**config.mk**
```make
export PLATFORM = ihp-sg13g2
export DESIGN_NAME = tdm_demux_1to4_4b
export DESIGN_NICKNAME = d
export VERILOG_FILES = /design/src/rtl/tdm_pkg.sv /design/src/rtl/tdm_slot_counter.sv /design/src/rtl/tdm_demux_1to4_4b.sv
export SDC_FILE = /design/constraint.sdc
export NUM_CORES = 1
export LEC_CHECK = 0
export BUFFER_PORTS_ARGS = -buffer_cell sg13g2_buf_2
export CAP_MARGIN = 20
export CORE_ASPECT_RATIO = 1.2
export CORE_MARGIN = 20
export CORE_UTILIZATION = 45
export DETAILED_ROUTE_END_ITERATION = 8
export PLACE_DENSITY = 0.69
export SYNTH_ARGS = -nofsm -noshare
export SYNTH_HDL_FRONTEND = slang
export SYNTH_SLANG_ARGS = --single-unit
export TNS_END_PERCENT = 30
```
**constraint.sdc**
```tcl
create_clock -name clk -period 1.3 [get_ports clk]
set_input_delay 0.13 -clock clk [delete_from_list [all_inputs] [get_ports clk]]
set_output_delay 0.13 -clock clk [all_outputs]
set_load 0.005 [all_outputs]
```
**src/rtl/tdm_pkg.sv**
```systemverilog
// Shared definitions for the 4-lane, 4-bit TDM link (mux-side framer and demux-side receiver).
package tdm_pkg;

    localparam int LANES = 4;
    localparam int SEL_W = 2;

    localparam logic ST_HUNT = 1'b0;
    localparam logic ST_RUN  = 1'b1;

    typedef enum logic {
        S_HUNT = ST_HUNT,
        S_RUN  = ST_RUN
    } tdm_state_e;

    // Frame-error causes; the framer reports with the same codes.
    localparam logic [1:0] FERR_NONE        = 2'd0;
    localparam logic [1:0] FERR_EARLY_SOF   = 2'd1;
    localparam logic [1:0] FERR_MISSING_SOF = 2'd2;

    function automatic logic [SEL_W-1:0] slot_inc(input logic [SEL_W-1:0] slot);
        return slot + 2'd1;
    endfunction

endpackage

```
**src/rtl/tdm_slot_counter.sv**
```systemverilog
// Slot index within a TDM frame: clear dominates load-to-1, which dominates increment.
module tdm_slot_counter
    import tdm_pkg::*;
(
    input  logic             clk,
    input  logic             rst_n,
    input  logic             i_en,
    input  logic             i_load1,
    input  logic             i_clr,
    output logic [SEL_W-1:0] o_slot
);

    logic [SEL_W-1:0] r_slot;
    logic [SEL_W-1:0] w_slot_nxt;

    // Next-slot selection
    always_comb begin
        w_slot_nxt = r_slot;
        if (i_clr) begin
            w_slot_nxt = 2'd0;
        end else if (i_load1) begin
            w_slot_nxt = 2'd1;
        end else if (i_en) begin
            w_slot_nxt = slot_inc(r_slot);
        end else begin
            w_slot_nxt = r_slot;
        end
    end

    // Slot register
    always_ff @(posedge clk or negedge rst_n) begin
        if (!rst_n) begin
            r_slot <= 2'd0;
        end else begin
            r_slot <= w_slot_nxt;
        end
    end

    assign o_slot = r_slot;

endmodule

```
**src/rtl/tdm_demux_1to4_4b.sv**
```systemverilog
// TDM receiver: locks to SOF framing, collects four slot words and presents them as one
// registered parallel frame with a single-cycle out_valid pulse.
module tdm_demux_1to4_4b #(
    parameter int WIDTH = 4,
    parameter int LANES = 4
) (
    input  logic             clk,
    input  logic             rst_n,
    input  logic             in_valid,
    input  logic             in_sof,
    input  logic [WIDTH-1:0] in_data,
    output logic [WIDTH-1:0] out0,
    output logic [WIDTH-1:0] out1,
    output logic [WIDTH-1:0] out2,
    output logic [WIDTH-1:0] out3,
    output logic             out_valid,
    output logic             locked,
    output logic             frame_err
);
    import tdm_pkg::*;

    localparam logic [SEL_W-1:0] LAST_SLOT = SEL_W'(LANES - 1);

    tdm_state_e       r_state;
    tdm_state_e       w_state_nxt;
    logic [SEL_W-1:0] w_slot;
    logic             w_cnt_en;
    logic             w_cnt_ld1;
    logic             w_cnt_clr;
    logic [2:0]       w_sh_we;
    logic             w_frame_done;
    logic [1:0]       w_err_cause;
    logic [WIDTH-1:0] r_shadow [0:2];

    tdm_slot_counter u_slot_counter (
        .clk     (clk),
        .rst_n   (rst_n),
        .i_en    (w_cnt_en),
        .i_load1 (w_cnt_ld1),
        .i_clr   (w_cnt_clr),
        .o_slot  (w_slot)
    );

    // Framing FSM: next state, slot-counter controls, shadow write enables, frame/error events
    always_comb begin
        w_state_nxt  = r_state;
        w_cnt_en     = 1'b0;
        w_cnt_ld1    = 1'b0;
        w_cnt_clr    = 1'b0;
        w_sh_we      = 3'b000;
        w_frame_done = 1'b0;
        w_err_cause  = FERR_NONE;
        case (r_state)
            S_HUNT: begin
                if (in_valid && in_sof) begin
                    w_cnt_ld1   = 1'b1;
                    w_sh_we     = 3'b001;
                    w_state_nxt = S_RUN;
                end else begin
                    w_cnt_clr   = 1'b1;
                end
            end
            S_RUN: begin
                if (!in_valid) begin
                    w_state_nxt = r_state;
                end else if (in_sof) begin
                    // An SOF anywhere restarts the frame; mid-frame it also aborts the partial one.
                    w_cnt_ld1 = 1'b1;
                    w_sh_we   = 3'b001;
                    if (w_slot != 2'd0) begin
                        w_err_cause = FERR_EARLY_SOF;
                    end else begin
                        w_err_cause = FERR_NONE;
                    end
                end else if (w_slot == 2'd0) begin
                    w_err_cause = FERR_MISSING_SOF;
                    w_cnt_clr   = 1'b1;
                    w_state_nxt = S_HUNT;
                end else if (w_slot == LAST_SLOT) begin
                    w_frame_done = 1'b1;
                    w_cnt_en     = 1'b1;
                end else begin
                    w_cnt_en = 1'b1;
                    w_sh_we  = 3'b001 << w_slot;
                end
            end
            default: begin
                w_state_nxt = S_HUNT;
                w_cnt_clr   = 1'b1;
            end
        endcase
    end

    // State register
    always_ff @(posedge clk or negedge rst_n) begin
        if (!rst_n) begin
            r_state <= S_HUNT;
        end else begin
            r_state <= w_state_nxt;
        end
    end

    // Shadow registers for slots 0..2
    always_ff @(posedge clk or negedge rst_n) begin
        if (!rst_n) begin
            for (int i = 0; i < 3; i++) begin
                r_shadow[i] <= '0;
            end
        end else begin
            for (int i = 0; i < 3; i++) begin
                if (w_sh_we[i]) begin
                    r_shadow[i] <= in_data;
                end
            end
        end
    end

    // Output registers: lanes only change on a completed frame; pulses last one cycle
    always_ff @(posedge clk or negedge rst_n) begin
        if (!rst_n) begin
            out0      <= '0;
            out1      <= '0;
            out2      <= '0;
            out3      <= '0;
            out_valid <= 1'b0;
            frame_err <= 1'b0;
        end else begin
            out_valid <= w_frame_done;
            frame_err <= (w_err_cause != FERR_NONE);
            if (w_frame_done) begin
                out0 <= r_shadow[0];
                out1 <= r_shadow[1];
                out2 <= r_shadow[2];
                out3 <= in_data;
            end
        end
    end

    assign locked = (r_state == S_RUN);

endmodule

```
==> results of run 1 <==
==> where the power goes <==
part,internal (µW),switching (µW)
Combinational,141,80.5
Clock,269,240
Sequential,1620,61.0
Total,2030,381
==> layout make-up <==
cell class | instances | area (µm²)
clock buffer | 9 | 131
fill | 263 | 2130
clock inverter | 7 | 38.1
multi-input combinational | 45 | 695
inverter | 3 | 18.1
timing repair buffer | 36 | 343
sequential | 33 | 1620
==> through the flow <==
step           std cells  instance area [µm²]   util
2_1_floorplan         82                 2350      -
3_3_place_gp         117                 2670  0.538
3_5_place_dp         117                 2670  0.538
4_1_cts              133                 2840  0.572
5_1_grt              133                 2840  0.572
6_report             133                 2840  0.572
==> state kept, by name, summed over array words and instances, names as in the netlist <==
name / cells
r_shadow: 12
out0: 4
out1: 4
out2: 4
out3: 4
u_slot_counter.o_slot: 2
frame_err: 1
locked: 1
out_valid: 1
==> cell usage after synthesis, drive strengths merged <==
| library cell | number |
|---|---|
| nand3b | 1 |
| and2 | 1 |
| a21oi | 1 |
| inv | 3 |
| nor2 | 2 |
| nand2b | 2 |
| o21ai | 2 |
| xnor2 | 1 |
| dfrbpq | 33 |
| a21o | 1 |
| buf | 1 |
| nor4 | 2 |
| nor3 | 1 |
| nand2 | 2 |
| mux2 | 29 |
==> critical path: cells and delay by family (launching register included) <==
family / cells / cell delay (ps)
multiplexers: 1 / 160
flip-flops: 1 / 230
AND/OR/NAND/NOR: 1 / 340
buffers and inverters: 2 / 240
==> cell families (layout without fill, tap and decap cells) <==
family                 after synthesis  count (layout)
AO/OA/AOI/OAI                        4               4
multiplexers                        29              29
AND/OR/NAND/NOR                     11              11
XOR/XNOR                             1               1
buffers and inverters                4              55
flip-flops                          33              33
==> worst max-delay path by stage <==
stage | from | endpoint | cells after the start
floorplan | u_slot_counter.o_slot[1] | out0[0] | 4
global placement | u_slot_counter.o_slot[1] | out1[0] | 4
detailed placement | u_slot_counter.o_slot[1] | out3[3] | 4
CTS | u_slot_counter.o_slot[1] | out0[0] | 4
global route | u_slot_counter.o_slot[1] | out2[0] | 4
finish | u_slot_counter.o_slot[1] | out0[0] | 4
==> per-layer routing <==
metal | up-vias | GRT usage
Metal5 | - | 0
Metal4 | 0 | 0
Metal3 | 5 | 0.0702
Metal2 | 356 | 0.111
Metal1 | 413 | -
==> cells in the final DEF, fill, tap and decap left out, drive strengths merged, types with 2 or more instances in the layout <==
cell type,instances
buf,45
dfrbpq,33
inv,10
mux2,29
nand2,2
nand2b,2
nor2,2
nor4,2
o21ai,2
==> impl_metrics.ini, run 1 <==
[run_status]
status = complete, no violations

[sta]
max_freq_ghz = 0.911
min_period_ps = 1100
setup_tns_ps = 0
worst_pin_slew_ps = 375
finClkSkew_ps = 3.33
setup_viol = 0
slew_violations = 0
fanout_violations = 0
final.setup.worst_slack_ps = 202
min_period_over_period = 0.844
hold-worst-slack_ps = 129
hold_viol = 0
slew_headroom = 0.850
rsz0062_at_grt = false

[detailed_routing]
routed.top_layer = Metal4
drcViolationCount = 0
drt_iter0_drc = 65
wl_metal2_um = 1940
ant_nets = 0
wl_per_cell_um = 27.5
num_vias = 774
metal3_length_um = 1700
vias_per_cell = 5.82
firstDrtPassIters = 4
routed_wl_um = 3660
metal4_wirelength_um = 21

[synth]
ys_seq_area_frac = 0.687
synth_simple_gate_area_frac = 0.0486
muxShareOfSynthArea = 0.224
synth_compound_area_frac = 0.0170
syn_area_um2 = 2350
synth_comb_area_leader = multiplexers
yosysWarnings = 1
synthCells = 82
yosys-top-cells-area = dfrbpq_1 69%, mux2_1 22%, buf_8 1.0%, nor4_2 0.93%, nand2b_1 0.77%
yosys.area.top_type_share = 0.687
yosys.area.top_type = dfrbpq_1
synth_seq_cells = 33
syn-mean-instance-area_um2 = 28.7
synth_xor_area_frac = 0.00617
syn_nets = 90
synth_cell_type_count = 18

[pwr]
leakagePower_uw = 0.149
power_uw = 2410
ir_drop_v = 0.00557
powerDensity_nw_per_um2 = 849

[clocking]
cts.htree.levels = 3
cts_resized = 0
path_clk_slew_ps = 40
cts_setup_buffers = 0
clock_latency_ps = 220
clkSinkCount = 33
cts_tree = done
clockRootBuffer = buf_4
clockBufferDepth = 2
hold_buffers = 0
cts_made_buffers = 9

[hold_path]
hold_class = in -> async

[floorplan]
dieWidth_um = 106
die_area_um2 = 12600
die_y_um = 119
coreArea_um2 = 4970
ios = 27
tap_cells = 0
start_util = 0.473
rows = 20

[worst_setup_path]
start_kind = flop
rr_worst_depth = 4
critPathRequiredTime_ps = 1400
crit_path_end_kind = flop
crit_chain = inv_1 > nor4_2 > buf_8 > mux2_1
slowest_stage = nor4_2
ff2ff_setup_slack_ps = 200
crit_type = reg -> reg
reg2reg_from = u_slot_counter.o_slot[1]
max_stage_delay_ps = 340
cp.arrival_ps = 1200
cp_max_fo = 8
crit-reg2reg-capture = out0[0]

[cells_and_area]
final_nets = 136
drive_gt1_frac = 0.308
syn_to_final_growth_pct = 20.7
n_antenna_cell = 0

[grt]
antenna_found_initial = 0
grt_pass1_wl_um = 5580
grt_pass1_vias = 849
grt_overflow_total = 0
grt_max_degree = 9
groute.usage.overall = 0.0441

[placement]
dp_hpwl_um = 2810
portBuffers = 26
gp_congestion = 0.494
dp_worst_setup_slack_ps = 201

[run]
max-cap-violations = 0
Power figures use the tool's default switching activity.
==> run 2: changes to the inputs <==
PLACE_DENSITY = 0.72   (was 0.69)
clock period = 0.9 ns   (was 1.3 ns; I/O delays follow)
==> run 2 against run 1 <==
Combinational power is 59% higher. Via count up 5.0%. Setup slack lost 200 ps. Sequential share of layout area is 3.2 points lower. Maximum frequency increased by 22%. Worst hold slack got worse by 41 ps.
==> impl_metrics.ini, run 2 (synthesized netlist as in run 1, its figures left out) <==
[pwr]
p_seq_frac = 0.691
ir_drop_v = 0.0153
p_comb_frac = 0.100
swShare = 0.162
leakagePower_uw = 0.142
p_int_uw = 2950
powerDensity_nw_per_um2 = 1170
clkPwrFrac = 0.209
p_sw_uw = 569

[grt]
grt_pass1_wl_um = 6080
grt_overflow_total = 0
grt_max_degree = 9
grt_pass1_vias = 939
groute.usage.overall = 0.0473
antenna_found_initial = 0

[placement]
gp_congestion = 0.493
place_area_um2 = 2740
dp_hpwl_um = 2890
dp.cells = 130
dp_worst_setup_slack_ps = -86.0
portBuffers = 26

[floorplan]
ios = 27
die_y_um = 119
rows = 20
start_util = 0.473
tap_cells = 0
die_area_um2 = 12600
coreArea_um2 = 4970
dieWidth_um = 106

[sta]
min_period_ps = 899
finClkSkew_ps = 3.56
max_freq_ghz = 1.11
final.setup.worst_slack_ps = 1.44
rsz0062_at_grt = true
slew_violations = 0
min_period_over_period = 0.998
hold_viol = 0
setup_viol = 0
fanout_violations = 0
worst_pin_slew_ps = 227
hold-worst-slack_ps = 88.3
slew_headroom = 0.910

[cells_and_area]
n_antenna_cell = 0
layout_commonest_cell = buf_2
largest_reg_flops = 12
largest-register = r_shadow
nFillCells = 249
final_nets = 153
fin_area_um2 = 3020
syn_to_final_growth_pct = 28.3
post-route-util = 0.607
stdcell_count = 150
layout_common_cells = 33 x buf_2, 30 x dfrbpq_1, 29 x mux2_1, 17 x buf_1
drive_gt1_frac = 0.353

[worst_setup_path]
reg2reg_from = u_slot_counter.o_slot[0]
ff2ff_setup_slack_ps = 1
start_kind = flop
cp_max_fo = 3
critPathRequiredTime_ps = 1010
crit_type = reg -> reg
crit-reg2reg-capture = r_shadow[5]
crit_path_end_kind = flop
cp.arrival_ps = 1000
rr_worst_depth = 5

[detailed_routing]
ant_nets = 0
wl_per_cell_um = 26.0
drt_iter0_drc = 45
vias_per_cell = 5.42
drcViolationCount = 0
firstDrtPassIters = 3
routed_wl_um = 3900
num_vias = 813

[run_status]
status = complete, no violations

[hold_path]
hold_class = in -> async

[clocking]
cts.htree.levels = 3
hold_buffers = 0
path_clk_slew_ps = 40
clock_latency_ps = 220
cts_made_buffers = 9
clkSinkCount = 33
clockBufferDepth = 2
clockRootBuffer = buf_4
cts_tree = done

[run]
max-cap-violations = 0
[run 2: layout make-up]
cell class	instances	area, µm²	area share
Sequential cell	33	1620	0.537
Multi-Input combinational cell	45	713	0.236
Timing Repair Buffer	53	494	0.163
Clock buffer	9	131	0.0433
Clock inverter	7	38.1	0.0126
Inverter	3	21.8	0.00721
[run 2: repair_timing]
item	CTS	global route
cloned	0	0
gates resized for setup	11	3
endpoints found under the hold margin	0	0
setup buffers	3	1
setup endpoints to repair	21	23
pin swaps	2	1
[run 2: stage by stage]
| step | total power [µW] | setup TNS, ps |
|---|---|---|
| after floorplan | 2600 | -1880 |
| after global placement | 2790 | -385 |
| after detailed placement | 2800 | -802 |
| after CTS | 3550 | -116 |
| after global routing | 3670 | -536 |
| final | 3520 | 0 |
[run 2: how the worst max path moves through the flow]
stage / slack, ps / startpoint / depth (start not counted) / to
after floorplan: -160 / u_slot_counter.o_slot[0] / 4 / out0[0]
after global placement: -50 / u_slot_counter.o_slot[0] / 5 / r_shadow[6]
after detailed placement: -90 / u_slot_counter.o_slot[0] / 5 / r_shadow[5]
after CTS: -30 / locked / 5 / out3[1]
after global routing: -50 / u_slot_counter.o_slot[0] / 5 / out3[1]
final: 1 / u_slot_counter.o_slot[0] / 5 / r_shadow[5]
[run 2: power groups by stage]
stage / Combinational [µW] / Sequential [µW] / Clock (µW)
6_report: 352 / 2430 / 738
5_1_grt: 385 / 2450 / 825
4_1_cts: 356 / 2440 / 756
3_5_place_dp: 345 / 2460 / 0
3_3_place_gp: 337 / 2450 / 0
2_1_floorplan: 167 / 2440 / 0
[run 2: worst max-delay path, cell delays in order, from the launching register on]
cell	delay, ps
dfrbpq_2	200
inv_4	30
buf_2	80
nor4_2	170
buf_2	140
mux2_1	160
[run 2: layer usage]
| layer | wire length (µm) | vias to the layer above | global-route usage |
|---|---|---|---|
| Metal1 | - | 446 | - |
| Metal2 | 2040 | 347 | 0.114 |
| Metal3 | 1710 | 20 | 0.0746 |
| Metal4 | 149 | 0 | 0.00620 |
| Metal5 | 0 | - | 0 |
==> run 3: changes to the inputs <==
SYNTH_HIERARCHICAL = 1   (was default)
==> run 3 against run 2 <==
Sequential share of layout area rose by 1.1 points. Critical path type unchanged. Worst hold slack got worse by 4.1 ps. Total power down 14%. Largest cell class unchanged. Largest power group unchanged. The run now ends with setup timing unresolved. Highest routed layer unchanged. Critical endpoint is now out3[1].
==> impl_metrics.ini, run 3 <==
[run_status]
status = finished, violations left
violations = setup timing

[floorplan]
tap_cells = 0
ios = 27
die_area_um2 = 12700
start_util = 0.478
rows = 20
die_y_um = 120
dieWidth_um = 106
coreArea_um2 = 4970

[pwr]
leakagePower_uw = 0.143
ir_drop_v = 0.0107
powerDensity_nw_per_um2 = 1030

[grt]
grt_overflow_total = 0
antenna_found_initial = 0
grt_pass1_vias = 889
grt_util_metal4 = 0
groute.usage.overall = 0.0448
top_usage_layer = Metal2
use_metal3 = 0.0740
grt_max_degree = 9
grt_pass1_wl_um = 5740
gr-usage-metal2 = 0.109

[synth]
yosys.area.top_type_share = 0.680
synth_seq_cells = 33
syn_nets = 91
yosys.area.top_type = dfrbpq_1
syn_area_um2 = 2380
ys_seq_area_frac = 0.680
synth_most_common_cell = dfrbpq_1
synth_flop_cell = dfrbpq_1
syn-mean-instance-area_um2 = 28.6
synth_commonest_cells = 33 x dfrbpq_1, 21 x mux2_1, 7 x mux2_2
synth_cell_type_count = 18
yosys-top-cells-area = dfrbpq_1 68%, mux2_1 16%, mux2_2 5.9%, nor3_2 1.4%, xor2_1 1.2%
yosysWarnings = 4
synthCells = 83

[cells_and_area]
multi_input_area_um2 = 728
syn_to_final_growth_pct = 24.2
nFillCells = 261
layout_common_cells = 32 x dfrbpq_1, 30 x buf_2, 21 x mux2_1, 12 x buf_1
largest-register = r_shadow
fin_area_um2 = 2950
n_antenna_cell = 0
seqCellArea_um2 = 1620
final_nets = 145
stdcell_count = 142
largest_reg_flops = 12
drive_gt1_frac = 0.387
layout_commonest_cell = dfrbpq_1

[run]
max-cap-violations = 0

[worst_setup_path]
ff2ff_setup_slack_ps = -60
critPathRequiredTime_ps = 1000
crit_type = reg -> reg
cp_max_fo = 4
rr_worst_depth = 5
crit-reg2reg-capture = out3[1]
cp.arrival_ps = 1060
cp-startpoint = locked
start_kind = flop
reg2reg_from = locked
crit_path_end_kind = flop

[detailed_routing]
drcViolationCount = 0
metal3_length_um = 1600
wl_metal2_um = 1960
routed_wl_um = 3580
metal4_wirelength_um = 14
firstDrtPassIters = 4
ant_nets = 0
drt_iter0_drc = 49
wl_per_cell_um = 25.2
vias_per_cell = 5.27
num_vias = 748

[hold_path]
holdPathEnd = r_shadow[6]
min-delay-start = in_data[2]
hold_class = in -> reg
min_path_cells = 2

[clocking]
path_clk_slew_ps = 40
clock_latency_ps = 220
clockBufferDepth = 2
cts.htree.levels = 3
cts_made_buffers = 9
clockRootBuffer = buf_4
hold_buffers = 0
cts_tree = done
clkSinkCount = 33

[placement]
portBuffers = 26
place_area_um2 = 2720
dp.cells = 123
dp_hpwl_um = 2640
gp_congestion = 0.515

[sta]
worst_pin_slew_ps = 226
slew_violations = 0
max_freq_ghz = 1.04
setup_viol = 25
hold_viol = 0
hold-worst-slack_ps = 84.2
slew_headroom = 0.910
min_period_ps = 961
setup_tns_ps = -841
rsz0062_at_grt = true
fanout_violations = 0
min_period_over_period = 1.07
final.setup.worst_slack_ps = -60.7
finClkSkew_ps = 5.52
-- run 3: cell types whose count changed after synthesis, sizes merged --
cell / delta
mux2: -1
buf: +1
nor3: +3
a21oi: +1
nor4: -2
xor2: +2
and3: +1
o21ai: -2
nand2b: -2
-- run 3: cell families after synthesis --
| kind of cell | share of synthesized area |
|---|---|
| AO/OA/AOI/OAI | 0.0130 |
| multiplexers | 0.219 |
| buffers and inverters | 0.0198 |
| flip-flops | 0.680 |
| AND/OR/NAND/NOR | 0.0496 |
| XOR/XNOR | 0.0183 |
-- run 3: per-layer routing --
metal   share of wire  up-vias
Metal1              -      433
Metal5              0        -
Metal2           0.55      313
Metal4         0.0039        0
Metal3           0.45        2
-- run 3: area by class of cell --
class | instances | area share
inverter | 3 | 0.00553
clock inverter | 7 | 0.0129
multi-input combinational | 45 | 0.246
timing repair buffer | 45 | 0.143
sequential | 33 | 0.548
clock buffer | 9 | 0.0443
-- run 3: critical path, cell delays in order, from the launching register on --
cell	delay [ps]
dfrbpq_2	190
nand3b_1	160
nor3_2	120
buf_2	130
buf_1	80
mux2_2	170
-- run 3: power by group --
part | switching, µW | total (µW) | internal (µW)
logic | 65.8 | 146 | 79.8
clock network | 345 | 734 | 389
registers | 34.1 | 2150 | 2120
total | 444 | 3030 | 2590
-- run 3: repair_timing --
action                                  4_1_cts  5_1_grt
resized for setup                             2        4
endpoints found under the setup margin       20       26
setup buffers                                 2        1
pin swaps                                     1        0
-- run 3: worst max path at each step --
stage               to  cells after the start
6_report       out3[1]                      5
5_1_grt        out2[2]                      5
2_1_floorplan  out0[0]                      4
3_5_place_dp   out2[0]                      6
3_3_place_gp   out1[2]                      6
4_1_cts        out2[2]                      5
-- run 3: stage by stage --
step	worst slack (ps)	util	total power, µW
final	-60.7	0.594	3030
after global routing	-93.5	0.594	3150
after floorplan	-177	-	2240
after CTS	-48.9	0.588	3060
after detailed placement	-63.2	0.548	2320
after global placement	-43.5	0.548	2310
